## src/rtl/mod_bus_pkg.sv

```systemverilog
// mod_bus_pkg: shared request type, FSM states and bus widths
// for the bus_controller module-port front end.
package mod_bus_pkg;

  localparam int MOD_AW   = 16;
  localparam int MOD_DW   = 128;
  localparam int MOD_TAGW = 2;

  typedef struct packed {
    logic                wr;
    logic [MOD_AW-1:0]   addr;
    logic [MOD_DW-1:0]   wdata;
    logic [MOD_TAGW-1:0] tag;
  } mod_req_t;

  typedef enum logic [1:0] {
    IDLE,
    ISSUE,
    RESP
  } mod_state_t;

endpackage

```

## src/rtl/mod_req_fifo.sv

```systemverilog
// mod_req_fifo: in-order circular request buffer; head is
// visible combinationally, count/full/empty from registered count.
module mod_req_fifo
  import mod_bus_pkg::*;
#(
  parameter int DEPTH = 4
) (
  input  logic                   clk,
  input  logic                   rst_n,
  input  logic                   push,
  input  logic                   pop,
  input  mod_req_t               din,
  output mod_req_t               head,
  output logic [$clog2(DEPTH):0] count,
  output logic                   full,
  output logic                   empty
);

  localparam int AW = $clog2(DEPTH);

  mod_req_t      mem [DEPTH];
  logic [AW-1:0] wr_ptr;
  logic [AW-1:0] rd_ptr;
  logic          do_push;
  logic          do_pop;

  assign full    = count == (AW+1)'(DEPTH);
  assign empty   = count == '0;
  assign do_push = push & ~full;
  assign do_pop  = pop & ~empty;
  assign head    = mem[rd_ptr];

  // Pointers wrap naturally since DEPTH is a power of two.
  always_ff @(posedge clk or negedge rst_n) begin
    if (!rst_n) begin
      wr_ptr <= '0;
      rd_ptr <= '0;
      count  <= '0;
    end else begin
      if (do_push) wr_ptr <= wr_ptr + 1'b1;
      if (do_pop)  rd_ptr <= rd_ptr + 1'b1;
      if (do_push && !do_pop)
        count <= count + 1'b1;
      else if (!do_push && do_pop)
        count <= count - 1'b1;
    end
  end

  always_ff @(posedge clk) begin
    if (do_push) mem[wr_ptr] <= din;
  end

endmodule

```

## src/rtl/mod_req_queue.sv

```systemverilog
// mod_req_queue: buffers client line requests and issues them one at a
// time to bus_controller. Optional watchdog: define MOD_TIMEOUT_EN.
module mod_req_queue
  import mod_bus_pkg::*;
#(
  parameter int DEPTH   = 4,
  parameter int TAGW    = 2,
  parameter int TIMEOUT = 255
) (
  input  logic                   BUS_CLK,
  input  logic                   RST,
  input  logic                   REQ_V,
  input  logic                   REQ_WR,
  input  logic [MOD_AW-1:0]      REQ_A,
  input  logic [MOD_DW-1:0]      REQ_WDATA,
  input  logic [TAGW-1:0]        REQ_TAG,
  output logic                   REQ_READY,
  output logic                   RSP_V,
  output logic                   RSP_WR,
  output logic [TAGW-1:0]        RSP_TAG,
  output logic [MOD_DW-1:0]      RSP_RDATA,
  output logic                   RSP_ERR,
  output logic                   MOD_EN,
  output logic                   MOD_WR,
  output logic [MOD_AW-1:0]      MOD_A,
  output logic [MOD_DW-1:0]      MOD_WRITE_DATA,
  input  logic [MOD_DW-1:0]      MOD_READ_DATA,
  input  logic                   MOD_R,
  output logic [$clog2(DEPTH):0] COUNT
);

  mod_req_t   req;
  mod_req_t   head;
  mod_state_t state;
  logic       push;
  logic       done;
  logic       expire;
  logic       rdy_q;
  logic       full;
  logic       empty;

  assign req = '{
    wr:    REQ_WR,
    addr:  REQ_A,
    wdata: REQ_WDATA,
    tag:   MOD_TAGW'(REQ_TAG)
  };

  // rdy_q keeps REQ_READY low until the first edge after reset.
  assign REQ_READY = rdy_q & ~full;
  assign push      = REQ_V & REQ_READY;
  assign done      = (state == ISSUE) & (MOD_R | expire);

  mod_req_fifo #(
    .DEPTH (DEPTH)
  ) u_fifo (
    .clk   (BUS_CLK),
    .rst_n (RST),
    .push  (push),
    .pop   (done),
    .din   (req),
    .head  (head),
    .count (COUNT),
    .full  (full),
    .empty (empty)
  );

`ifdef MOD_TIMEOUT_EN
  localparam int WDW = $clog2(TIMEOUT + 1);

  logic [WDW-1:0] wd;

  // Expiry fires on the cycle the count would reach TIMEOUT.
  assign expire = (state == ISSUE) & ~MOD_R
                & (wd == WDW'(TIMEOUT - 1));

  always_ff @(posedge BUS_CLK or negedge RST) begin
    if (!RST)
      wd <= '0;
    else if (state != ISSUE)
      wd <= '0;
    else
      wd <= wd + 1'b1;
  end
`else
  assign expire = 1'b0;
`endif

  always_ff @(posedge BUS_CLK or negedge RST) begin
    if (!RST) begin
      state          <= IDLE;
      rdy_q          <= 1'b0;
      MOD_EN         <= 1'b0;
      MOD_WR         <= 1'b0;
      MOD_A          <= '0;
      MOD_WRITE_DATA <= '0;
      RSP_V          <= 1'b0;
      RSP_WR         <= 1'b0;
      RSP_TAG        <= '0;
      RSP_RDATA      <= '0;
      RSP_ERR        <= 1'b0;
    end else begin
      rdy_q <= 1'b1;
      RSP_V <= 1'b0;
      unique case (state)
        IDLE, RESP: begin
          if (!empty) begin
            state          <= ISSUE;
            MOD_EN         <= 1'b1;
            MOD_WR         <= head.wr;
            MOD_A          <= head.addr;
            MOD_WRITE_DATA <= head.wr ? head.wdata : '0;
          end else begin
            state <= IDLE;
          end
        end
        ISSUE: begin
          if (done) begin
            state     <= RESP;
            MOD_EN    <= 1'b0;
            RSP_V     <= 1'b1;
            RSP_WR    <= head.wr;
            RSP_TAG   <= TAGW'(head.tag);
            RSP_ERR   <= ~MOD_R;
            RSP_RDATA <= (MOD_R & ~head.wr)
                       ? MOD_READ_DATA : '0;
          end
        end
        default: state <= IDLE;
      endcase
    end
  end

endmodule

```

## config.mk

```make
export PLATFORM = asap7
export DESIGN_NAME = mod_req_queue
export DESIGN_NICKNAME = d
export VERILOG_FILES = /design/src/rtl/mod_bus_pkg.sv /design/src/rtl/mod_req_fifo.sv /design/src/rtl/mod_req_queue.sv
export SDC_FILE = /design/constraint.sdc
export NUM_CORES = 1
export LEC_CHECK = 0
export ABC_AREA = 1
export ABC_CLOCK_PERIOD_IN_PS = 314
export BUFFER_PORTS_ARGS = -buffer_cell BUFx3_ASAP7_75t_R
export CAP_MARGIN = 20
export CORE_MARGIN = 1.5
export CORE_UTILIZATION = 29
export CORNER = BC
export DETAILED_ROUTE_END_ITERATION = 7
export HOLD_SLACK_MARGIN = 12.0
export PLACE_DENSITY = 0.52
export SLEW_MARGIN = 30
export SYNTH_ARGS = -nofsm -noshare
export SYNTH_HDL_FRONTEND = slang
export SYNTH_SLANG_ARGS = --single-unit
```

## constraint.sdc

```tcl
# times in ps, capacitances in fF
create_clock -name BUS_CLK -period 314 [get_ports BUS_CLK]
set_input_delay 0 -clock BUS_CLK [delete_from_list [all_inputs] [get_ports BUS_CLK]]
set_output_delay 0 -clock BUS_CLK [all_outputs]
set_load 2 [all_outputs]
```

## asap7_excerpts/config.mk

```make
# Excerpt of asap7/config.mk
# A value set with ?= is a default, which the design's own settings replace.
export DONT_USE_CELLS          = *x1p*_ASAP7* *xp*_ASAP7*
export DONT_USE_CELLS          += SDF* ICG*
export MIN_ROUTING_LAYER       ?= M2
export MIN_CLK_ROUTING_LAYER   ?= M4
export MAX_ROUTING_LAYER       ?= M7
```

## asap7_excerpts/tech.lef

```lef
# Excerpt of asap7/lef/asap7_tech_1x_201209.lef
LAYER M1
  TYPE ROUTING ;
  DIRECTION VERTICAL ;
  PITCH 0.036 ;
  WIDTH 0.018 ;
END M1
LAYER M2
  TYPE ROUTING ;
  DIRECTION HORIZONTAL ;
  WIDTH 0.018 ;
  PITCH 0.045 0.036 ;
END M2
LAYER M3
  TYPE ROUTING ;
  DIRECTION VERTICAL ;
  PITCH 0.036 ;
  WIDTH 0.018 ;
END M3
LAYER M4
  TYPE ROUTING ;
  DIRECTION HORIZONTAL ;
  PITCH 0.048 ;
  WIDTH 0.024 ;
END M4
LAYER M5
  TYPE ROUTING ;
  DIRECTION VERTICAL ;
  PITCH 0.048 ;
  WIDTH 0.024 ;
END M5
LAYER M6
  TYPE ROUTING ;
  DIRECTION HORIZONTAL ;
  PITCH 0.064 ;
  WIDTH 0.032 ;
END M6
LAYER M7
  TYPE ROUTING ;
  DIRECTION VERTICAL ;
  PITCH 0.064 ;
  WIDTH 0.032 ;
  TYPE ROUTING ;
  DIRECTION VERTICAL ;
END M7
# Excerpt of asap7/lef/asap7sc7p5t_28_R_1x_220121a.lef
SITE asap7sc7p5t
  CLASS CORE ;
  SIZE 0.054 BY 0.270 ;
END asap7sc7p5t
```

## asap7_excerpts/setRC.tcl

```tcl
# Excerpt of asap7/setRC.tcl
# Resistance in kohm and capacitance in fF, per um of wire. Final timing uses extracted values instead.
set_layer_rc -layer M2 -resistance 4.62311E-02 -capacitance 1.84542E-01
set_layer_rc -layer M3 -resistance 3.63251E-02 -capacitance 1.53955E-01
set_layer_rc -layer M4 -resistance 2.03083E-02 -capacitance 1.89434E-01
set_layer_rc -layer M5 -resistance 1.93005E-02 -capacitance 1.71593E-01
set_layer_rc -layer M6 -resistance 1.18619E-02 -capacitance 1.76146E-01
set_layer_rc -layer M7 -resistance 1.25311E-02 -capacitance 1.47030E-01
set_wire_rc -signal -resistance 3.23151E-02 -capacitance 1.73323E-01
set_wire_rc -clock -resistance 5.13971E-02 -capacitance 1.44549E-01
```

## asap7_excerpts/cells.lib

```liberty
/* Parts of the Liberty data used for synthesis and timing (excerpt, values as in the source). It
   holds, for a selection of cell families, the type with the most total area after synthesis of run
   1. Some cells of the worst setup path after synthesis of run 1 are included. Some of that path's
   arcs have their delay table, with only the index points near the path's slews and loads. Where
   several tables fit an arc's edges, the slowest sets its delay; tables that set no delay on this
   path are left out. Further tables are examples, with their first few index points only. Units and
   nominal conditions, the same in each file, are given once. Other cells, attributes and tables are
   omitted. */
/* asap7/lib/NLDM/asap7sc7p5t_AO_RVT_FF_nldm_211120.lib.gz */
library (asap7sc7p5t_AO_RVT_FF_nldm_211120) {
  delay_model : table_lookup;
  capacitive_load_unit (1,ff);
  leakage_power_unit : "1pW";
  time_unit : "1ps";
  voltage_unit : "1V";
  nom_temperature : 0;
  nom_voltage : 0.77;
  operating_conditions (PVT_0P77V_0C) {
    process : 1;
    temperature : 0;
    voltage : 0.77;
  }
  lu_table_template (delay_template_7x7_x1) {
    variable_1 : input_net_transition;
    variable_2 : total_output_net_capacitance;
  }
  cell (AO21x1_ASAP7_75t_R) {
    area : 0.08748;
    leakage_power () {
      value : 82.0151;
    }
    pin (Y) {
      direction : output;
      function : "(A1 * A2) + (B)";
    }
    pin (A1) {
      direction : input;
      capacitance : 0.620008;
      rise_capacitance : 0.620008;
      fall_capacitance : 0.611597;
    }
    pin (A2) {
      direction : input;
      capacitance : 0.634173;
      rise_capacitance : 0.634173;
      fall_capacitance : 0.634001;
    }
    pin (B) {
      direction : input;
      capacitance : 0.634463;
      rise_capacitance : 0.626818;
      fall_capacitance : 0.634463;
    }
  }
  cell (AOI21x1_ASAP7_75t_R) {
    area : 0.11664;
    pin (Y) {
      direction : output;
      function : "(!A1 * !B) + (!A2 * !B)";
      timing () {
        related_pin : "B";
        timing_sense : negative_unate;
        timing_type : combinational;
        when : "(A1 * !A2)";
        cell_rise (delay_template_7x7_x1) {
          index_1 ("10, 20, 40, 80");
          index_2 ("1.44, 2.88");
          values ( \
            "10.9626, 14.6989", \
            "13.8547, 17.8818", \
            "17.8209, 23.0963", \
            "23.0274, 29.9133" \
          );
        }
      }
    }
    pin (A1) {
      direction : input;
      capacitance : 1.23979;
      rise_capacitance : 1.22328;
      fall_capacitance : 1.23979;
    }
    pin (A2) {
      direction : input;
      capacitance : 1.08977;
      rise_capacitance : 1.08884;
      fall_capacitance : 1.08977;
    }
    pin (B) {
      direction : input;
      capacitance : 1.24162;
      rise_capacitance : 1.24162;
      fall_capacitance : 1.23913;
    }
  }
}
/* asap7/lib/NLDM/asap7sc7p5t_INVBUF_RVT_FF_nldm_220122.lib.gz */
library (asap7sc7p5t_INVBUF_RVT_FF_nldm_211120) {
  lu_table_template (delay_template_7x7_x1) {
    variable_1 : input_net_transition;
    variable_2 : total_output_net_capacitance;
  }
  cell (BUFx4f_ASAP7_75t_R) {
    area : 0.11664;
    pin (Y) {
      direction : output;
      function : "A";
      timing () {
        related_pin : "A";
        timing_sense : positive_unate;
        timing_type : combinational;
        cell_fall (delay_template_7x7_x1) {
          index_1 ("20, 40");
          index_2 ("2.88, 5.76");
          values ( \
            "17.5658, 19.7144", \
            "22.1217, 24.4244" \
          );
        }
      }
    }
    pin (A) {
      direction : input;
      capacitance : 1.08995;
      rise_capacitance : 1.08995;
      fall_capacitance : 1.08939;
    }
  }
  cell (INVx1_ASAP7_75t_R) {
    area : 0.04374;
    pin (Y) {
      direction : output;
      function : "!A";
      timing () {
        related_pin : "A";
        timing_sense : negative_unate;
        timing_type : combinational;
        cell_fall (delay_template_7x7_x1) {
          index_1 ("20, 40");
          index_2 ("0.72, 1.44, 2.88");
          values ( \
            "7.4414, 10.1602, 14.3589", \
            "9.35102, 13.0167, 18.6943" \
          );
        }
      }
    }
    pin (A) {
      direction : input;
      capacitance : 0.683716;
      rise_capacitance : 0.683678;
      fall_capacitance : 0.683716;
    }
  }
}
/* asap7/lib/NLDM/asap7sc7p5t_OA_RVT_FF_nldm_211120.lib.gz */
library (asap7sc7p5t_OA_RVT_FF_nldm_211120) {
  power_lut_template (power_template_7x7_x1) {
    variable_1 : input_transition_time;
    variable_2 : total_output_net_capacitance;
  }
  cell (OAI21x1_ASAP7_75t_R) {
    area : 0.11664;
    leakage_power () {
      value : 91.5746;
    }
    pin (Y) {
      direction : output;
      function : "(!A1 * !A2) + (!B)";
      internal_power () {
        related_pin : "B";
        when : "(!A1 * A2)";
        rise_power (power_template_7x7_x1) {
          index_1 ("5, 10, 20");
          index_2 ("0.72, 1.44");
          values ( \
            "0.448331, 0.457", \
            "0.437945, 0.443176", \
            "0.438069, 0.442039" \
          );
        }
      }
    }
    pin (A1) {
      direction : input;
      capacitance : 1.23921;
      rise_capacitance : 1.23921;
      fall_capacitance : 1.22492;
    }
    pin (A2) {
      direction : input;
      capacitance : 1.07892;
      rise_capacitance : 1.07761;
      fall_capacitance : 1.07892;
    }
    pin (B) {
      direction : input;
      capacitance : 1.37889;
      rise_capacitance : 1.37827;
      fall_capacitance : 1.37889;
    }
  }
}
/* asap7/lib/NLDM/asap7sc7p5t_SIMPLE_RVT_FF_nldm_211120.lib.gz */
library (asap7sc7p5t_SIMPLE_RVT_FF_nldm_250407) {
  lu_table_template (delay_template_7x7) {
    variable_1 : input_net_transition;
    variable_2 : total_output_net_capacitance;
  }
  cell (FAx1_ASAP7_75t_R) {
    area : 0.20412;
    pin (CON) {
      direction : output;
      function : "(!A * !B) + (!A * !CI) + (!B * !CI)";
      timing () {
        related_pin : "CI";
        timing_sense : negative_unate;
        timing_type : combinational;
        when : "(!A * B)";
        cell_rise (delay_template_7x7) {
          index_1 ("5, 10, 20");
          index_2 ("1.44, 2.88, 5.76");
          values ( \
            "17.357, 24.9282, 39.8634", \
            "18.8075, 26.4331, 41.4159", \
            "21.8717, 29.5052, 44.5427" \
          );
        }
      }
    }
    pin (SN) {
      direction : output;
      function : "(A * B * !CI) + (A * !B * CI) + (!A * B * CI) + (!A * !B * !CI)";
    }
    pin (A) {
      direction : input;
      capacitance : 2.04328;
      rise_capacitance : 2.04328;
      fall_capacitance : 2.0414;
    }
    pin (B) {
      direction : input;
      capacitance : 2.24198;
      rise_capacitance : 2.23871;
      fall_capacitance : 2.24198;
    }
    pin (CI) {
      direction : input;
      capacitance : 1.65129;
      rise_capacitance : 1.64904;
      fall_capacitance : 1.65129;
    }
  }
  cell (NAND3x1_ASAP7_75t_R) {
    area : 0.16038;
    pin (Y) {
      direction : output;
      function : "(!A) + (!B) + (!C)";
      timing () {
        related_pin : "C";
        timing_sense : negative_unate;
        timing_type : combinational;
        cell_rise (delay_template_7x7) {
          index_1 ("5, 10, 20");
          index_2 ("1.44, 2.88");
          values ( \
            "12.9302, 16.903", \
            "14.5585, 18.5541", \
            "17.9823, 21.9882" \
          );
        }
      }
    }
    pin (A) {
      direction : input;
      capacitance : 1.42068;
      rise_capacitance : 1.41627;
      fall_capacitance : 1.42068;
    }
    pin (B) {
      direction : input;
      capacitance : 1.38196;
      rise_capacitance : 1.38196;
      fall_capacitance : 1.33708;
    }
    pin (C) {
      direction : input;
      capacitance : 1.33341;
      rise_capacitance : 1.33341;
      fall_capacitance : 1.28371;
    }
  }
  cell (NOR2x1_ASAP7_75t_R) {
    area : 0.08748;
    pin (Y) {
      direction : output;
      function : "(!A * !B)";
      timing () {
        related_pin : "B";
        timing_sense : negative_unate;
        timing_type : combinational;
        cell_rise (delay_template_7x7) {
          index_1 ("10, 20");
          index_2 ("0.72, 1.44");
          values ( \
            "7.35075, 9.4301", \
            "9.11875, 11.9025" \
          );
        }
      }
    }
    pin (A) {
      direction : input;
      capacitance : 1.08944;
      rise_capacitance : 1.05275;
      fall_capacitance : 1.08944;
    }
    pin (B) {
      direction : input;
      capacitance : 1.10419;
      rise_capacitance : 1.10419;
      fall_capacitance : 1.10223;
    }
  }
}
/* asap7/lib/NLDM/asap7sc7p5t_SEQ_RVT_FF_nldm_220123.lib */
library (asap7sc7p5t_SEQ_RVT_FF_nldm_220123) {
  lu_table_template (delay_template_7x7) {
    variable_1 : input_net_transition;
    variable_2 : total_output_net_capacitance;
  }
  power_lut_template (passive_power_template_7x1) {
    variable_1 : input_transition_time;
  }
  cell (DFFASRHQNx1_ASAP7_75t_R) {
    area : 0.37908;
    pin (QN) {
      direction : output;
      function : "IQN";
      timing () {
        related_pin : "CLK";
        timing_sense : non_unate;
        timing_type : rising_edge;
        cell_fall (delay_template_7x7) {
          index_1 ("5, 10, 20");
          index_2 ("2.88, 5.76");
          values ( \
            "46.7566, 56.3899", \
            "48.2945, 57.9249", \
            "51.0991, 60.73" \
          );
        }
      }
    }
    pin (CLK) {
      direction : input;
      capacitance : 0.503152;
      rise_capacitance : 0.503152;
      fall_capacitance : 0.502958;
    }
    pin (D) {
      direction : input;
      capacitance : 0.623429;
      rise_capacitance : 0.623429;
      fall_capacitance : 0.620511;
    }
    pin (RESETN) {
      direction : input;
      capacitance : 0.802909;
      rise_capacitance : 0.802909;
      fall_capacitance : 0.800303;
    }
    pin (SETN) {
      direction : input;
      capacitance : 1.16446;
      rise_capacitance : 1.16211;
      fall_capacitance : 1.16446;
    }
    ff (IQN,IQNN) {
      clear : "!SETN";
      clocked_on : "CLK";
      next_state : "!D";
      preset : "!RESETN";
    }
  }
  cell (DFFHQNx1_ASAP7_75t_R) {
    area : 0.2916;
    leakage_power () {
      value : 150.698;
    }
    pin (QN) {
      direction : output;
      function : "IQN";
    }
    pin (CLK) {
      direction : input;
      capacitance : 0.52201;
      rise_capacitance : 0.517449;
      fall_capacitance : 0.52201;
      internal_power () {
        when : "(!D * !QN)";
        fall_power (passive_power_template_7x1) {
          index_1 ("5, 10, 20");
          values ( \
            "0.729938, 0.724046, 0.718802" \
          );
        }
      }
    }
    pin (D) {
      direction : input;
      capacitance : 0.62135;
      rise_capacitance : 0.62135;
      fall_capacitance : 0.619256;
    }
    ff (IQN,IQNN) {
      clocked_on : "CLK";
      next_state : "!D";
    }
  }
}
```

# Word level (Yosys, flattened, before mapping)
# Memory sizes are Yosys's and may differ from the RTL's.
# Cells that the tools add are included.
[totals]
register_bits = 289
ramBits = 588
in_bits = 279
output_inout_bits = 283
n_memories = 1
[op_classes]
addsub = 4
eq_ne = 5
mux = 14
bitwise_logic = 10
n_reduce_logical = 12
[memory_table]
columns = ["name", "depth", "word_bits", "read_ports", "rd_clocked_by_memory_dff", "wr", "line_no", "rtl"]
rows = [
  ["u_fifo.mem", 4, 147, 1, 0, 1, "mod_req_fifo.sv:21", "mod_req_t mem [DEPTH];"],
]
[ops]
columns = ["op", "count"]
rows = [
  ["2-to-1 mux 128 bit", 2],
  ["2-to-1 mux 1 bit", 7],
  ["bitwise AND 1 bit", 6],
  ["2-to-1 mux 3 bit", 2],
  ["adder 2 x 1 -> 2 bit (second input constant)", 2],
  ["NOT 1 bit", 4],
  ["one-hot mux 2 bit (2 select lines)", 1],
  ["AND reduction 2 bit", 2],
  ["nonzero test 2 bit", 2],
  ["adder 3 x 1 -> 3 bit (second input constant)", 1],
  ["== test 3 bit (second input constant)", 1],
  ["zero test 3 bit", 1],
  ["AND reduction 3 bit", 1],
  ["subtractor 3 x 1 -> 3 bit (second input constant)", 1],
  ["== test 2 x 1 -> 1 bit (second input constant)", 1],
  ["== test 2 bit (second input constant)", 1],
  ["logical AND 1 bit", 2],
  ["zero test 1 bit", 2],
  ["zero test 2 bit", 1],
  ["2-to-1 mux 2 bit", 1],
  ["inequality test 2 x 1 -> 1 bit (second input constant)", 1],
  ["inequality test 2 bit (second input constant)", 1],
  ["one-hot mux 1 bit (2 select lines)", 1],
  ["OR reduction 2 bit", 1],
]

# Depth between registers and ports, before layout
# Gate-level depths: netlist of run 1.
[logic_depth]
word_depth = 9
ltp_mapped = 11
ltp_nobuf = 11

# Modules after synthesis
# Synthesis of run 1 repeated with hierarchy kept, for this count alone.
[hier_totals]
cells_unflattened = 4239
area_unflattened_um2 = 574.379
[by_module_without_submodules]
columns = ["mod", "instances", "cells_each", "area_per_inst_um2", "seq_area_each_um2"]
rows = [
  ["mod_req_fifo", 1, 2774, 373.088, 174.114],
  ["mod_req_queue", 1, 1465, 201.291, 106.901],
]

# Worst setup path before layout of run 1
# Ideal clock, no wire load.
[synth_path]
kind = "register to register"
from = "register u_fifo.count[1]"
to = "register u_fifo.count[2]"
setup_time_ps = 15.0
t_arrival_ps = 200.1
path_slack_ps = 98.9
path_stages_with_launch = 11
path_buffers = 1
period_less_slack_ps = 215.1
cell_sequence = "DFFASRHQNx1 BUFx4f NAND3x1 INVx1 NOR2x1 NOR2x1 FAx1 INVx1 AOI21x1 NOR3x1 NOR2x1"
[synth_via]
elab_chain_cells = 8
elab_cells_between_ends = 17
cone_classes = "2 x add/sub; 1 x eq/ne; 2 x mux; 6 x bitwise; 6 x reduce/logical"
[synth_lines]
columns = ["item", "line_no", "rtl"]
rows = [
  ["start, declared", "mod_req_fifo.sv:14", "output logic [$clog2(DEPTH):0] count,"],
  ["start signal, assigned", "mod_req_fifo.sv:43", "count <= count + 1'b1;"],
  ["start signal, assigned", "mod_req_fifo.sv:45", "count <= count - 1'b1;"],
  ["== test 3 bit", "mod_req_fifo.sv:27", "assign full = count == (AW+1)'(DEPTH);"],
  ["NOT 1 bit", "mod_req_fifo.sv:29, mod_req_queue.sv:50", ""],
  ["bitwise AND 1 bit", "mod_req_queue.sv:50", "assign REQ_READY = rdy_q & ~full;"],
  ["bitwise AND 1 bit", "mod_req_queue.sv:51", "assign push = REQ_V & REQ_READY;"],
  ["bitwise AND 1 bit", "mod_req_fifo.sv:29", "assign do_push = push & ~full;"],
  ["zero test 1 bit", "mod_req_fifo.sv:44", "else if (!do_push && do_pop)"],
  ["logical AND 1 bit", "mod_req_fifo.sv:44", ""],
  ["nonzero test 2 bit (no source line)", "--", ""],
]
# Several ways; a longest one is shown, not always the timed one. The select of a mux whose other input is x is not followed.
# A chain may end at the register's enable or synchronous reset.

# Worst setup path after layout of run 1
[layout_path]
from = "register u_fifo.rd_ptr[0]"
to = "register MOD_WRITE_DATA[72]"
[layout_via]
elab_chain_cells = 2
[layout_lines]
columns = ["item", "line_no", "rtl"]
rows = [
  ["start, declared", "mod_req_fifo.sv:23", "logic [AW-1:0] rd_ptr;"],
  ["start signal, assigned", "mod_req_fifo.sv:41", "if (do_pop) rd_ptr <= rd_ptr + 1'b1;"],
  ["memory (4 x 147 bit)", "--", ""],
  ["2-to-1 mux 128 bit", "mod_req_queue.sv:112", "MOD_WRITE_DATA <= head.wr ? head.wdata : '0;"],
  ["end signal, assigned", "mod_req_queue.sv:112", ""],
  ["end, declared", "mod_req_queue.sv:26", "output logic [MOD_DW-1:0] MOD_WRITE_DATA,"],
]
# Every way passes these cells.

# Use of the excerpt's cells after synthesis of run 1
[synth_cell_usage]
columns = ["cell", "count", "area_um2"]
rows = [
  ["DFFHQNx1", 588, 171.461],
  ["DFFASRHQNx1", 289, 109.554],
  ["OAI21x1", 626, 73.017],
  ["AO21x1", 645, 56.425],
  ["INVx1", 1156, 50.563],
  ["NOR2x1", 139, 12.160],
  ["BUFx4f", 5, 0.583],
  ["NAND3x1", 3, 0.481],
  ["AOI21x1", 4, 0.467],
  ["FAx1", 1, 0.204],
  ["types not in the excerpt (14)", 1228, 125.971],
  ["total", 4684, 600.886],
]

# Worst setup path after synthesis of run 1, arc by arc
# Ideal clock, no wire load.
[synth_path_start]
kind = "register to register"
launch_clk_at_ps = 0.0
[synth_arcs]
columns = ["cell", "arc", "edges", "in_slew_ps", "load_fF", "arc_delay_ps"]
rows = [
  ["DFFASRHQNx1", "CLK -> QN", "rise -> fall", 0.0, 3.33, 46.7],
  ["BUFx4f", "A -> Y", "fall -> fall", 29.0, 5.57, 21.7],
  ["NAND3x1", "C -> Y", "fall -> rise", 11.0, 2.33, 17.4],
  ["INVx1", "A -> Y", "rise -> fall", 24.1, 1.09, 9.3],
  ["NOR2x1", "A -> Y", "fall -> rise", 11.2, 2.28, 12.5],
  ["NOR2x1", "A -> Y", "rise -> fall", 17.8, 1.65, 13.0],
  ["FAx1", "CI -> CON", "fall -> rise", 14.8, 1.93, 22.8],
  ["INVx1", "A -> Y", "rise -> fall", 39.8, 2.62, 17.6],
  ["AOI21x1", "B -> Y", "fall -> rise", 21.8, 1.99, 15.8],
  ["NOR3x1", "C -> Y", "rise -> fall", 20.6, 1.10, 15.1],
  ["NOR2x1", "B -> Y", "fall -> rise", 16.5, 0.62, 8.2],
]
[synth_capture]
t_arrival_ps = 200.1
required_ps = 299.0
path_slack_ps = 98.9

==> results of run 1 <==
==> what timing repair did <==
item                       4_1_cts  5_1_grt
setup endpoints to repair        0        0
hold buffers                  1179     1040
hold endpoints to repair      1018      440
==> per-layer routing <==
layer | up-vias | part of all wire (%)
M1 | 19890 | -
M2 | 27060 | 39
M3 | 2839 | 49
M4 | 362 | 9.5
M5 | 0 | 2.5
M6 | 0 | 0
M7 | - | 0
==> worst max-delay path by stage <==
| stage | start | endpoint | slack (ps) | cells after the start |
|---|---|---|---|---|
| after floorplan | u_fifo.count[1] | u_fifo.count[2] | 99 | 10 |
| after global placement | u_fifo.count[1] | u_fifo.mem[0][109] | 27 | 7 |
| after detailed placement | u_fifo.count[1] | u_fifo.mem[0][108] | 29 | 7 |
| after CTS | u_fifo.count[1] | u_fifo.mem[0][109] | 23 | 7 |
| after global routing | u_fifo.count[1] | u_fifo.mem[2][62] | 14 | 8 |
| final | u_fifo.rd_ptr[0] | MOD_WRITE_DATA[72] | 12 | 6 |
==> kinds of logic (layout without fill, tap and decap cells) <==
family,count (synthesis),count (layout),share of synthesized area (%)
buf+inv,1451,4165,13.41
flops,877,877,46.77
fa+ha+maj,1,1,0.03397
compound gates,1477,1477,25.99
simple gates,871,871,13.64
other cells,1,290,0.007279
xor+xnor,6,6,0.1601
==> sequential cells by signal, indices dropped and copies added (netlist names) <==
signal          flops
MOD_A              16
MOD_WRITE_DATA    128
u_fifo.count        3
RSP_ERR             1
rdy_q               1
RSP_WR              1
u_fifo.mem        588
MOD_EN              1
MOD_WR              1
u_fifo.rd_ptr       2
RSP_RDATA         128
state               2
RSP_TAG             2
RSP_V               1
u_fifo.wr_ptr       2
==> cells in the mapped netlist, types with 2 or more instances <==
library cell	n	area, um2
BUFx6f_ASAP7_75t_R	36	5.249
OAI21x1_ASAP7_75t_R	626	73.02
BUFx3_ASAP7_75t_R	90	7.873
AO21x1_ASAP7_75t_R	645	56.42
INVx2_ASAP7_75t_R	2	0.1166
NOR2x1_ASAP7_75t_R	139	12.16
DFFHQNx1_ASAP7_75t_R	588	171.5
BUFx12f_ASAP7_75t_R	23	6.036
NAND2x1_ASAP7_75t_R	631	55.20
NAND2x2_ASAP7_75t_R	90	13.12
NAND3x1_ASAP7_75t_R	3	0.4811
NOR3x1_ASAP7_75t_R	3	0.4811
OR4x1_ASAP7_75t_R	4	0.4082
BUFx4f_ASAP7_75t_R	5	0.5832
XOR2x2_ASAP7_75t_R	6	0.9623
BUFx2_ASAP7_75t_R	139	10.13
AOI21x1_ASAP7_75t_R	4	0.4666
OAI22x1_ASAP7_75t_R	129	18.81
DFFASRHQNx1_ASAP7_75t_R	289	109.6
OA21x2_ASAP7_75t_R	73	7.450
INVx1_ASAP7_75t_R	1156	50.56
==> final cells by class <==
class | instances | share of cell area, %
flip-flops and latches | 877 | 33.06
multi-input cells | 2355 | 28.20
repair buffers | 2913 | 26.62
inverters | 1158 | 5.971
clock buffers | 72 | 2.913
tie cells | 290 | 1.492
well taps | 421 | 1.444
clock inverters | 22 | 0.2985
==> power breakdown <==
| group | internal, mW | leakage [nW] | switching [mW] | total (mW) |
|---|---|---|---|---|
| clock | 2.40 | 27.0 | 1.64 | 4.04 |
| sequential | 7.22 | 124 | 1.08 | 8.30 |
| combinational | 5.45 | 308 | 6.21 | 11.7 |
| total | 15.1 | 459 | 8.93 | 24.0 |
==> metrics by stage <==
| stage | setup slack [ps] | cells | hold slack, ps | power [mW] |
|---|---|---|---|---|
| after floorplan | 98.87 | 4973 | -16.90 | 17.03 |
| after global placement | 26.70 | 5792 | 4.232 | 18.81 |
| after CTS | 22.82 | 7065 | -69.61 | 23.61 |
| after global routing | 13.68 | 8108 | 8.604 | 24.90 |
| after detailed placement | 29.27 | 5792 | 3.217 | 18.86 |
| final | 11.97 | 8108 | 16.85 | 23.99 |
==> worst max-delay path, stage by stage, from the launching register on <==
cell,delay [ps]
DFFASRHQNx1_ASAP7_75t_R,59
BUFx6f_ASAP7_75t_R,26
BUFx6f_ASAP7_75t_R,39
AO21x1_ASAP7_75t_R,32
AO21x1_ASAP7_75t_R,18
NAND2x1_ASAP7_75t_R,12
AO21x1_ASAP7_75t_R,15
==> Implementation_results.wiki, run 1 <==
{| class="wikitable"
! Metric !! Value
|-
| Status || finished, final reports clean
|-
| Max Clock Freq || 3311 MHz
|-
| Number of max-cap violations || 0
|-
| Leading cell type in the layout, fill and taps excluded || BUFx2_ASAP7_75t_R
|-
| Crit Reg-Reg Endpoint || MOD_WRITE_DATA[72]
|-
| Setup bufs post-CTS || 0
|-
| Core Rows || roughly 170
|-
| Period Utilization, post-route || 96.19%
|-
| Type of origin of the critical path || flop
|-
| Global routing usage on M3 || 15.96%
|-
| Number of global-route vias before repair || roughly 41,000
|-
| Longest Clk Path Bufs || 3
|-
| Area occupied by multi-input gates || 239.7 um2
|-
| Total number of vias || 50,150
|-
| Weighted congestion reported at the end of routability-driven placement || 0.5370
|-
| Area after DPL || 659.9 um2
|-
| Level count of the clock H-tree || 2
|-
| Final min period || 302.0 ps
|-
| Share of layout cells above drive strength 1 || 41.45%
|-
| Core footprint || 2062 um2
|-
| Primary FF master, synth || DFFHQNx1_ASAP7_75t_R
|-
| Synthesized area per cell || roughly 0.13 um2
|-
| Top library cells by usage in the layout, fill and taps aside || BUFx2_ASAP7_75t_R, INVx1_ASAP7_75t_R, BUFx3_ASAP7_75t_R
|-
| Total of flip-flops plus latches after synthesis || 877
|-
| Type of element capturing the critical path || flop
|-
| Final design area excluding fillers || 850.0 um2
|-
| Cell area after synthesis || 600.9 um2
|-
| CTS tree || done
|-
| Leakage power || 459.2 nW
|-
| Post-synthesis to final-layout area growth || 41.46%
|-
| Count of buffers from port buffering || approximately 560
|-
| Layer carrying the most global-route usage || M2
|-
| Required arrival time at the worst endpoint || between 300 and 400 ps
|-
| Post-route DRC violation count || 0
|-
| Num CTS Buffers || 50
|-
| M3 wire len || 8.561 mm
|-
| Endpoints failing hold || 0
|-
| Arrival @ worst endpoint || 361 ps
|-
| Number of vias per cell after detailed routing || 6.185
|-
| Horiz. Die Dim || around 49 um
|-
| Clock Pin Slew Worst Setup and Hold Paths || between 10 and 15 ps
|-
| Die Y || 48.52 um
|-
| Root buffer cell || BUFx16f_ASAP7_75t_R
|-
| Min-delay worst type || input pin to flop
|-
| Insertion delay of the later-clocked pin in the worst-skew pair || 77 ps
|-
| Transition at the pin with the smallest max-transition slack || approximately 230 ps
|-
| Reg2reg setup slack || roughly 12 ps
|-
| DR iter-0 viols || 708
|-
| Gr usage total || 7.774%
|-
| Setup repair after global routing missed its margin || no
|-
| M4 Use GR || 2.161%
|-
| Min-delay src || REQ_WDATA[86]
|-
| Highest fanout seen on the critical path || 55
|-
| Cell count after synthesis || 4,684
|-
| Drt first pass iters || 4
|-
| Fin util || 41.21%
|-
| Antenna cells || 0
|-
| M2 global-route usage || 18.28%
|-
| Total negative setup slack || 0 ps
|-
| FF/Latch Area || around 280 um2
|-
| Number of pins with negative max-slew slack in the final report || 0
|-
| M4 Wirelength || 1.653 mm
|-
| Origin of the critical flop-to-flop path || u_fifo.rd_ptr[0]
|-
| Final-stage net count || 7,925
|-
| Global route overflow || 0
|-
| Synth async-reset ratio || 32.95%
|-
| Total power per unit cell area || 28,230 nW/um2
|-
| Routed wire length per instance || around 2.1 um
|-
| Peak supply drop || a little over 9 mV
|-
| Final setup violation count || 0
|-
| Wire length of the first global-routing pass || 23.50 mm
|-
| Hold endpoint || u_fifo.mem[2][88]
|-
| Clk sinks || 877
|-
| Sequential area share after synthesis || 46.77%
|-
| Starting density of the core || 29.13%
|-
| Top Ports || around 560
|-
| Total Die Area || about 2400 um2
|-
| Post-detailed-placement half-perimeter wirelength || 10.39 mm
|-
| Hold depth || 9
|-
| Depth of the worst register-to-register path || 6
|-
| Maximum number of pins on one net before global-route repair || 63
|-
| Antenna viol nets, final || 0
|-
| Worst rel slew slack || about a quarter
|-
| Wl on M2 || 6.713 mm
|-
| Worst Skew || 9.753 ps
|-
| Number of distinct standard cells referenced by the synthesized netlist || 24
|-
| Warnings, synthesis || 1
|-
| Fillers || roughly 9,500
|-
| Detailed-route wire length || 17.36 mm
|-
| WS Path Type || flop to flop
|}
Power figures use the tool's default switching activity.
==> inputs of run 2 (changes only) <==
--- a/config.mk
+++ b/config.mk
@@ -9,12 +9,13 @@
 export ABC_CLOCK_PERIOD_IN_PS = 314
 export BUFFER_PORTS_ARGS = -buffer_cell BUFx3_ASAP7_75t_R
 export CAP_MARGIN = 20
+export CORE_ASPECT_RATIO = 0.7
 export CORE_MARGIN = 1.5
 export CORE_UTILIZATION = 29
 export CORNER = BC
 export DETAILED_ROUTE_END_ITERATION = 7
 export HOLD_SLACK_MARGIN = 12.0
-export PLACE_DENSITY = 0.52
+export PLACE_DENSITY_LB_ADDON = 0.3
 export SLEW_MARGIN = 30
 export SYNTH_ARGS = -nofsm -noshare
 export SYNTH_HDL_FRONTEND = slang
==> Implementation_results.wiki, run 2 (synthesized netlist as in run 1, its figures left out) <==
{| class="wikitable"
! Metric !! Value
|-
| Status || finished, final reports clean
|-
| Peak supply drop || 11.39 mV
|-
| Routed wire length per instance || around 2.1 um
|-
| Share of layout cells above drive strength 1 || 41.21%
|-
| Total Die Area || 2358 um2
|-
| Final-stage net count || 7,901
|-
| Number of max-cap violations || 0
|-
| Arrival @ worst endpoint || between 300 and 400 ps
|-
| Post-detailed-placement half-perimeter wirelength || 10.25 mm
|-
| Post-route DRC violation count || 0
|-
| Highest fanout seen on the critical path || 43
|-
| Leakage power || around 460 nW
|-
| Starting density of the core || about 30%
|-
| Drt first pass iters || 5
|-
| Top Ports || 562
|-
| Weighted congestion reported at the end of routability-driven placement || between 0.5 and 0.6
|-
| Count of buffers from port buffering || 561
|-
| M3 wire len || 8.210 mm
|-
| Max Clock Freq || 3344 MHz
|-
| Post-CTS Hold Fix Bufs || 1,182
|-
| Leading cell type in the layout, fill and taps excluded || BUFx2_ASAP7_75t_R
|-
| Root buffer cell || BUFx16f_ASAP7_75t_R
|-
| Hold WS || approximately 12 ps
|-
| Flip-flop count of the largest register, all copies and words added || 588
|-
| Insertion delay of the later-clocked pin in the worst-skew pair || 76 ps
|-
| Antenna cells || 0
|-
| Required arrival time at the worst endpoint || 374 ps
|-
| Wire length of the first global-routing pass || around 23 mm
|-
| Number of pins with negative max-slew slack in the final report || 0
|-
| Global route overflow || 0
|-
| Longest Clk Path Bufs || 3
|-
| Clock Pin Slew Worst Setup and Hold Paths || 20 ps
|-
| Final setup violation count || 0
|-
| Clk sinks || between 800 and 900
|-
| Core footprint || roughly 2100 um2
|-
| Die Y || 41.08 um
|-
| Top library cells by usage in the layout, fill and taps aside || BUFx2_ASAP7_75t_R, INVx1_ASAP7_75t_R, BUFx3_ASAP7_75t_R
|-
| Type of element capturing the critical path || flop
|-
| Antenna viol nets, final || 0
|-
| Number of global-route vias before repair || roughly 42,000
|-
| Total negative setup slack || 0 ps
|-
| Core Rows || 140
|-
| Horiz. Die Dim || around 57 um
|-
| Min-delay worst type || input pin to flop
|-
| WS Path Type || flop to flop
|-
| Total power per unit cell area || 28,140 nW/um2
|-
| Worst Skew || 7.980 ps
|-
| Endpoints failing hold || 0
|-
| CTS tree || done
|-
| Wl on M2 || 6.865 mm
|-
| Post-CTS Resized || 0
|-
| Number of vias per cell after detailed routing || 6.200
|-
| DR iter-0 viols || 685
|-
| Num CTS Buffers || 47
|-
| Maximum number of pins on one net before global-route repair || 79
|-
| Detailed-route wire length || about 17 mm
|-
| Biggest regs || u_fifo.mem (588), MOD_WRITE_DATA (128), RSP_RDATA (128)
|-
| M4 Wirelength || 1.330 mm
|-
| Register bank with the most flops || u_fifo.mem
|-
| Level count of the clock H-tree || 2
|-
| Setup repair after global routing missed its margin || no
|-
| Transition at the pin with the smallest max-transition slack || about 210 ps
|-
| Final min period || about 300 ps
|-
| Gr usage total || 7.649%
|-
| Worst rel slew slack || between 30% and 40%
|-
| Total number of vias || ~50,000
|-
| Type of origin of the critical path || flop
|-
| Setup bufs post-CTS || 0
|-
| Post-synthesis to final-layout area growth || 41.01%
|-
| Period Utilization, post-route || a little over nine tenths
|}
run 2: cell count changes in the layout (fill, tap and decap cells not counted), sizes merged:
cell,before,now
INV,1178,1174
BUF,2985,2957
CKINVDC,2,5
run 2: worst paths after layout:
check	start	to	slack, ps	cells after the start
setup reg to reg	u_fifo.rd_ptr[1]	RSP_RDATA[53]	15	7
min in group asynchronous	RST	MOD_WRITE_DATA[75]	21	9
hold / removal	REQ_WDATA[40]	u_fifo.mem[1][42]	12	9
hold reg to reg	MOD_A[12]	MOD_A[12]	38	1
max in group asynchronous	RST	RSP_RDATA[34]	169	11
setup / recovery	u_fifo.rd_ptr[1]	RSP_RDATA[53]	15	7
run 2: report_power, final:
part / internal [mW] / leakage, nW / switching, mW
clock: 2.16 / 24.3 / 1.62
sequential: 7.21 / 124 / 1.08
combinational: 5.52 / 311 / 6.25
run 2: per-stage QoR:
step,setup slack (ps),cell area [um2],util [%],total power [mW],std cells
global route,9.267,847.3,41.22,24.71,8080
global placement,50.38,662.4,32.22,18.82,5815
floorplan,98.87,613.5,-,17.03,4973
CTS,35.66,773.9,37.65,23.40,7083
detailed placement,48.30,662.4,32.22,18.87,5815
finish,14.99,847.3,41.22,23.85,8080
run 2: critical path, cell delays in order (launching register included):
cell	delay, ps
DFFASRHQNx1_ASAP7_75t_R	57
INVx3_ASAP7_75t_R	24
AO21x1_ASAP7_75t_R	27
OAI22x1_ASAP7_75t_R	22
NAND2x2_ASAP7_75t_R	27
BUFx24_ASAP7_75t_R	34
OAI22x1_ASAP7_75t_R	22
BUFx2_ASAP7_75t_R	19
run 2: final cells by class:
| cell class | count | area (um2) |
|---|---|---|
| Clock buffer | 65 | 22.34 |
| Clock inverter | 21 | 3.076 |
| Fill cell | 9436 | 1208 |
| Inverter | 1158 | 50.75 |
| Multi-Input combinational cell | 2355 | 239.7 |
| Sequential cell | 877 | 281.0 |
| Tap cell | 422 | 12.31 |
| Tie cell | 290 | 12.68 |
| Timing Repair Buffer | 2892 | 225.5 |
run 2: layer usage:
metal,vias up,part of all wire [%],GRT usage [%]
M1,19840,-,-
M2,27230,40,19.05
M3,2492,48,14.83
M4,535,7.8,1.639
M5,4,3.9,1.868
M6,2,0.012,0
M7,-,0.0059,0
==> inputs of run 3 (changes only) <==
--- a/config.mk
+++ b/config.mk
@@ -15,6 +15,7 @@
 export CORNER = BC
 export DETAILED_ROUTE_END_ITERATION = 7
 export HOLD_SLACK_MARGIN = 12.0
+export MAX_ROUTING_LAYER = M5
 export PLACE_DENSITY_LB_ADDON = 0.3
 export SLEW_MARGIN = 30
 export SYNTH_ARGS = -nofsm -noshare
==> Implementation_results.wiki, run 3 (synthesized netlist as in run 1, its figures left out) <==
{| class="wikitable"
! Metric !! Value
|-
| Antenna cells || 0
|-
| Antenna viol nets, final || 0
|-
| Required arrival time at the worst endpoint || 389 ps
|-
| Share of layout cells above drive strength 1 || 41.62%
|-
| Total Die Area || ~2400 um2
|-
| Number of global-route vias before repair || 41,770
|-
| Root buffer cell || BUFx16f_ASAP7_75t_R
|-
| Wire length of the first global-routing pass || around 23 mm
|-
| Total chip power || 24.02 mW
|-
| Total power per unit cell area || 28,190 nW/um2
|-
| Hold depth || 10
|-
| Final min period || between 200 and 300 ps
|-
| Post-CTS Hold Fix Bufs || 1,182
|-
| Origin of the critical flop-to-flop path || u_fifo.count[0]
|-
| Number of vias per cell after detailed routing || between 6 and 7
|-
| Detailed-route wire length || 16.98 mm
|-
| Insertion delay of the later-clocked pin in the worst-skew pair || 83 ps
|-
| Type of origin of the critical path || flop
|-
| Leading cell type in the layout, fill and taps excluded || BUFx2_ASAP7_75t_R
|-
| Crit Reg-Reg Endpoint || u_fifo.mem[3][53]
|-
| Placed Instances || 5,806
|-
| Worst rel slew slack || approximately two fifths
|-
| Routed wire length per instance || approximately 2.1 um
|-
| Library cell contributing the largest single delay on the critical path || DFFASRHQNx1_ASAP7_75t_R
|-
| Setup repair after global routing missed its margin || no
|-
| Worst Skew || 13.34 ps
|-
| Count of buffering cells on the critical path with inverters included || 2
|-
| Post-detailed-placement half-perimeter wirelength || a little over 10 mm
|-
| Biggest regs || u_fifo.mem (588), MOD_WRITE_DATA (128), RSP_RDATA (128)
|-
| Transition at the pin with the smallest max-transition slack || approximately 190 ps
|-
| Starting density of the core || around 29%
|-
| Die Y || 41.08 um
|-
| Series of cell instances along the critical path || NAND2x1 -> OAI21x1 -> OR4x2 -> BUFx6f -> NAND2x1 -> OAI21x1 -> BUFx2
|-
| Peak supply drop || 11.37 mV
|-
| Number of pins with negative max-slew slack in the final report || 0
|-
| Arrival @ worst endpoint || 372 ps
|-
| Global route overflow || 0
|-
| Family with the most delay on the worst path || simple AND/OR/NAND/NOR gates
|-
| Core footprint || between 2000 and 2500 um2
|-
| Post-route DRC violation count || 0
|-
| Maximum number of pins on one net before global-route repair || 72
|-
| Critical Path Max Stage Delay || approximately 65 ps
|-
| Level count of the clock H-tree || 2
|-
| Clk sinks || ~880
|-
| Final-stage net count || approximately 8,000
|-
| Leakage power || 461.7 nW
|-
| Register bank with the most flops || u_fifo.mem
|-
| Horiz. Die Dim || 57.41 um
|-
| WS Path Type || flop to flop
|-
| Drt first pass iters || 6
|-
| Post-CTS Resized || 0
|-
| Final setup violation count || 0
|-
| Endpoints failing hold || 0
|-
| Flip-flop count of the largest register, all copies and words added || 588
|-
| Reg2reg setup slack || around 16 ps
|-
| Clock Pin Slew Worst Setup and Hold Paths || 19 ps
|-
| Top library cells by usage in the layout, fill and taps aside || BUFx2_ASAP7_75t_R, INVx1_ASAP7_75t_R, AO21x1_ASAP7_75t_R
|-
| Count of buffers from port buffering || between 500 and 600
|-
| Hold endpoint || RSP_RDATA[18]
|-
| Fin util || 41.46%
|-
| Weighted congestion reported at the end of routability-driven placement || 0.5908
|-
| Post-synthesis to final-layout area growth || 41.82%
|-
| Setup bufs post-CTS || 0
|-
| Instance count on the critical path || 7
|-
| DR iter-0 viols || roughly 760
|-
| Period Utilization, post-route || 94.85%
|-
| Num CTS Buffers || 47
|-
| Type of element capturing the critical path || flop
|-
| Min-delay src || MOD_READ_DATA[18]
|-
| Post-route non-filler standard cell count || 8,130
|-
| Top Ports || 562
|-
| Gr usage total || 9.862%
|-
| Max Clock Freq || 3358 MHz
|-
| Number of max-cap violations || 0
|-
| Core Rows || 140
|-
| CTS tree || done
|-
| Depth of the worst register-to-register path || 7
|-
| Highest fanout seen on the critical path || between 60 and 70
|-
| Longest Clk Path Bufs || 3
|-
| Min-delay worst type || input pin to flop
|-
| Total number of vias || approximately 50,000
|-
| Hold WS || between 10 and 15 ps
|-
| Total negative setup slack || 0 ps
|-
| Status || finished, final reports clean
|}
-- run 3: cell count changes in the layout (fill, tap and decap cells not counted), sizes merged --
cell     before   now
BUF        2957  3009
INV        1174  1173
CKINVDC       5     4
-- run 3: area by class of cell --
class / count / area (um2)
multi-input cells: 2355 / 239.7
inverters: 1158 / 50.75
fillers: 9490 / 1203
flip-flops and latches: 877 / 281.0
clock inverters: 19 / 2.814
well taps: 422 / 12.31
tie cells: 290 / 12.68
repair buffers: 2941 / 228.8
clock buffers: 68 / 24.12
-- run 3: worst reg2reg max path, stage delays in order (launching register included) --
cell	delay, ps
DFFASRHQNx1_ASAP7_75t_R	65
NAND2x1_ASAP7_75t_R	21
OAI21x1_ASAP7_75t_R	18
OR4x2_ASAP7_75t_R	45
BUFx6f_ASAP7_75t_R	33
NAND2x1_ASAP7_75t_R	82
OAI21x1_ASAP7_75t_R	12
BUFx2_ASAP7_75t_R	19
-- run 3: worst max-delay path by stage --
stage	to	slack, ps	from
2_1_floorplan	u_fifo.count[2]	99	u_fifo.count[1]
3_3_place_gp	u_fifo.mem[1][13]	48	u_fifo.count[0]
3_5_place_dp	u_fifo.mem[1][18]	45	u_fifo.count[0]
4_1_cts	u_fifo.mem[1][11]	42	u_fifo.count[0]
5_1_grt	u_fifo.mem[3][53]	6	u_fifo.count[0]
6_report	u_fifo.mem[3][53]	16	u_fifo.count[0]
-- run 3: per-stage QoR --
step | area, um2 | worst slack [ps]
after floorplan | 613.5 | 98.87
after global placement | 661.7 | 48.08
after detailed placement | 661.7 | 44.76
after CTS | 774.8 | 42.13
after global routing | 852.2 | 5.838
final | 852.2 | 16.17
-- run 3: routing by layer --
| layer | track usage [%] | wire, um | vias up | share of wire (%) |
|---|---|---|---|---|
| M1 | - | - | 19940 | - |
| M2 | 19.02 | 6946 | 27160 | 41 |
| M3 | 14.62 | 8140 | 2402 | 48 |
| M4 | 1.565 | 1215 | 521 | 7.2 |
| M5 | 1.839 | 674 | 0 | 4.0 |
| M6 | - | 0 | 0 | 0 |
| M7 | - | 0 | - | 0 |
-- run 3: where the power goes --
part / internal [mW] / switching (mW) / total (mW)
Clock: 2.34 / 1.62 / 3.96
Combinational: 5.51 / 6.25 / 11.8
Sequential: 7.22 / 1.09 / 8.30
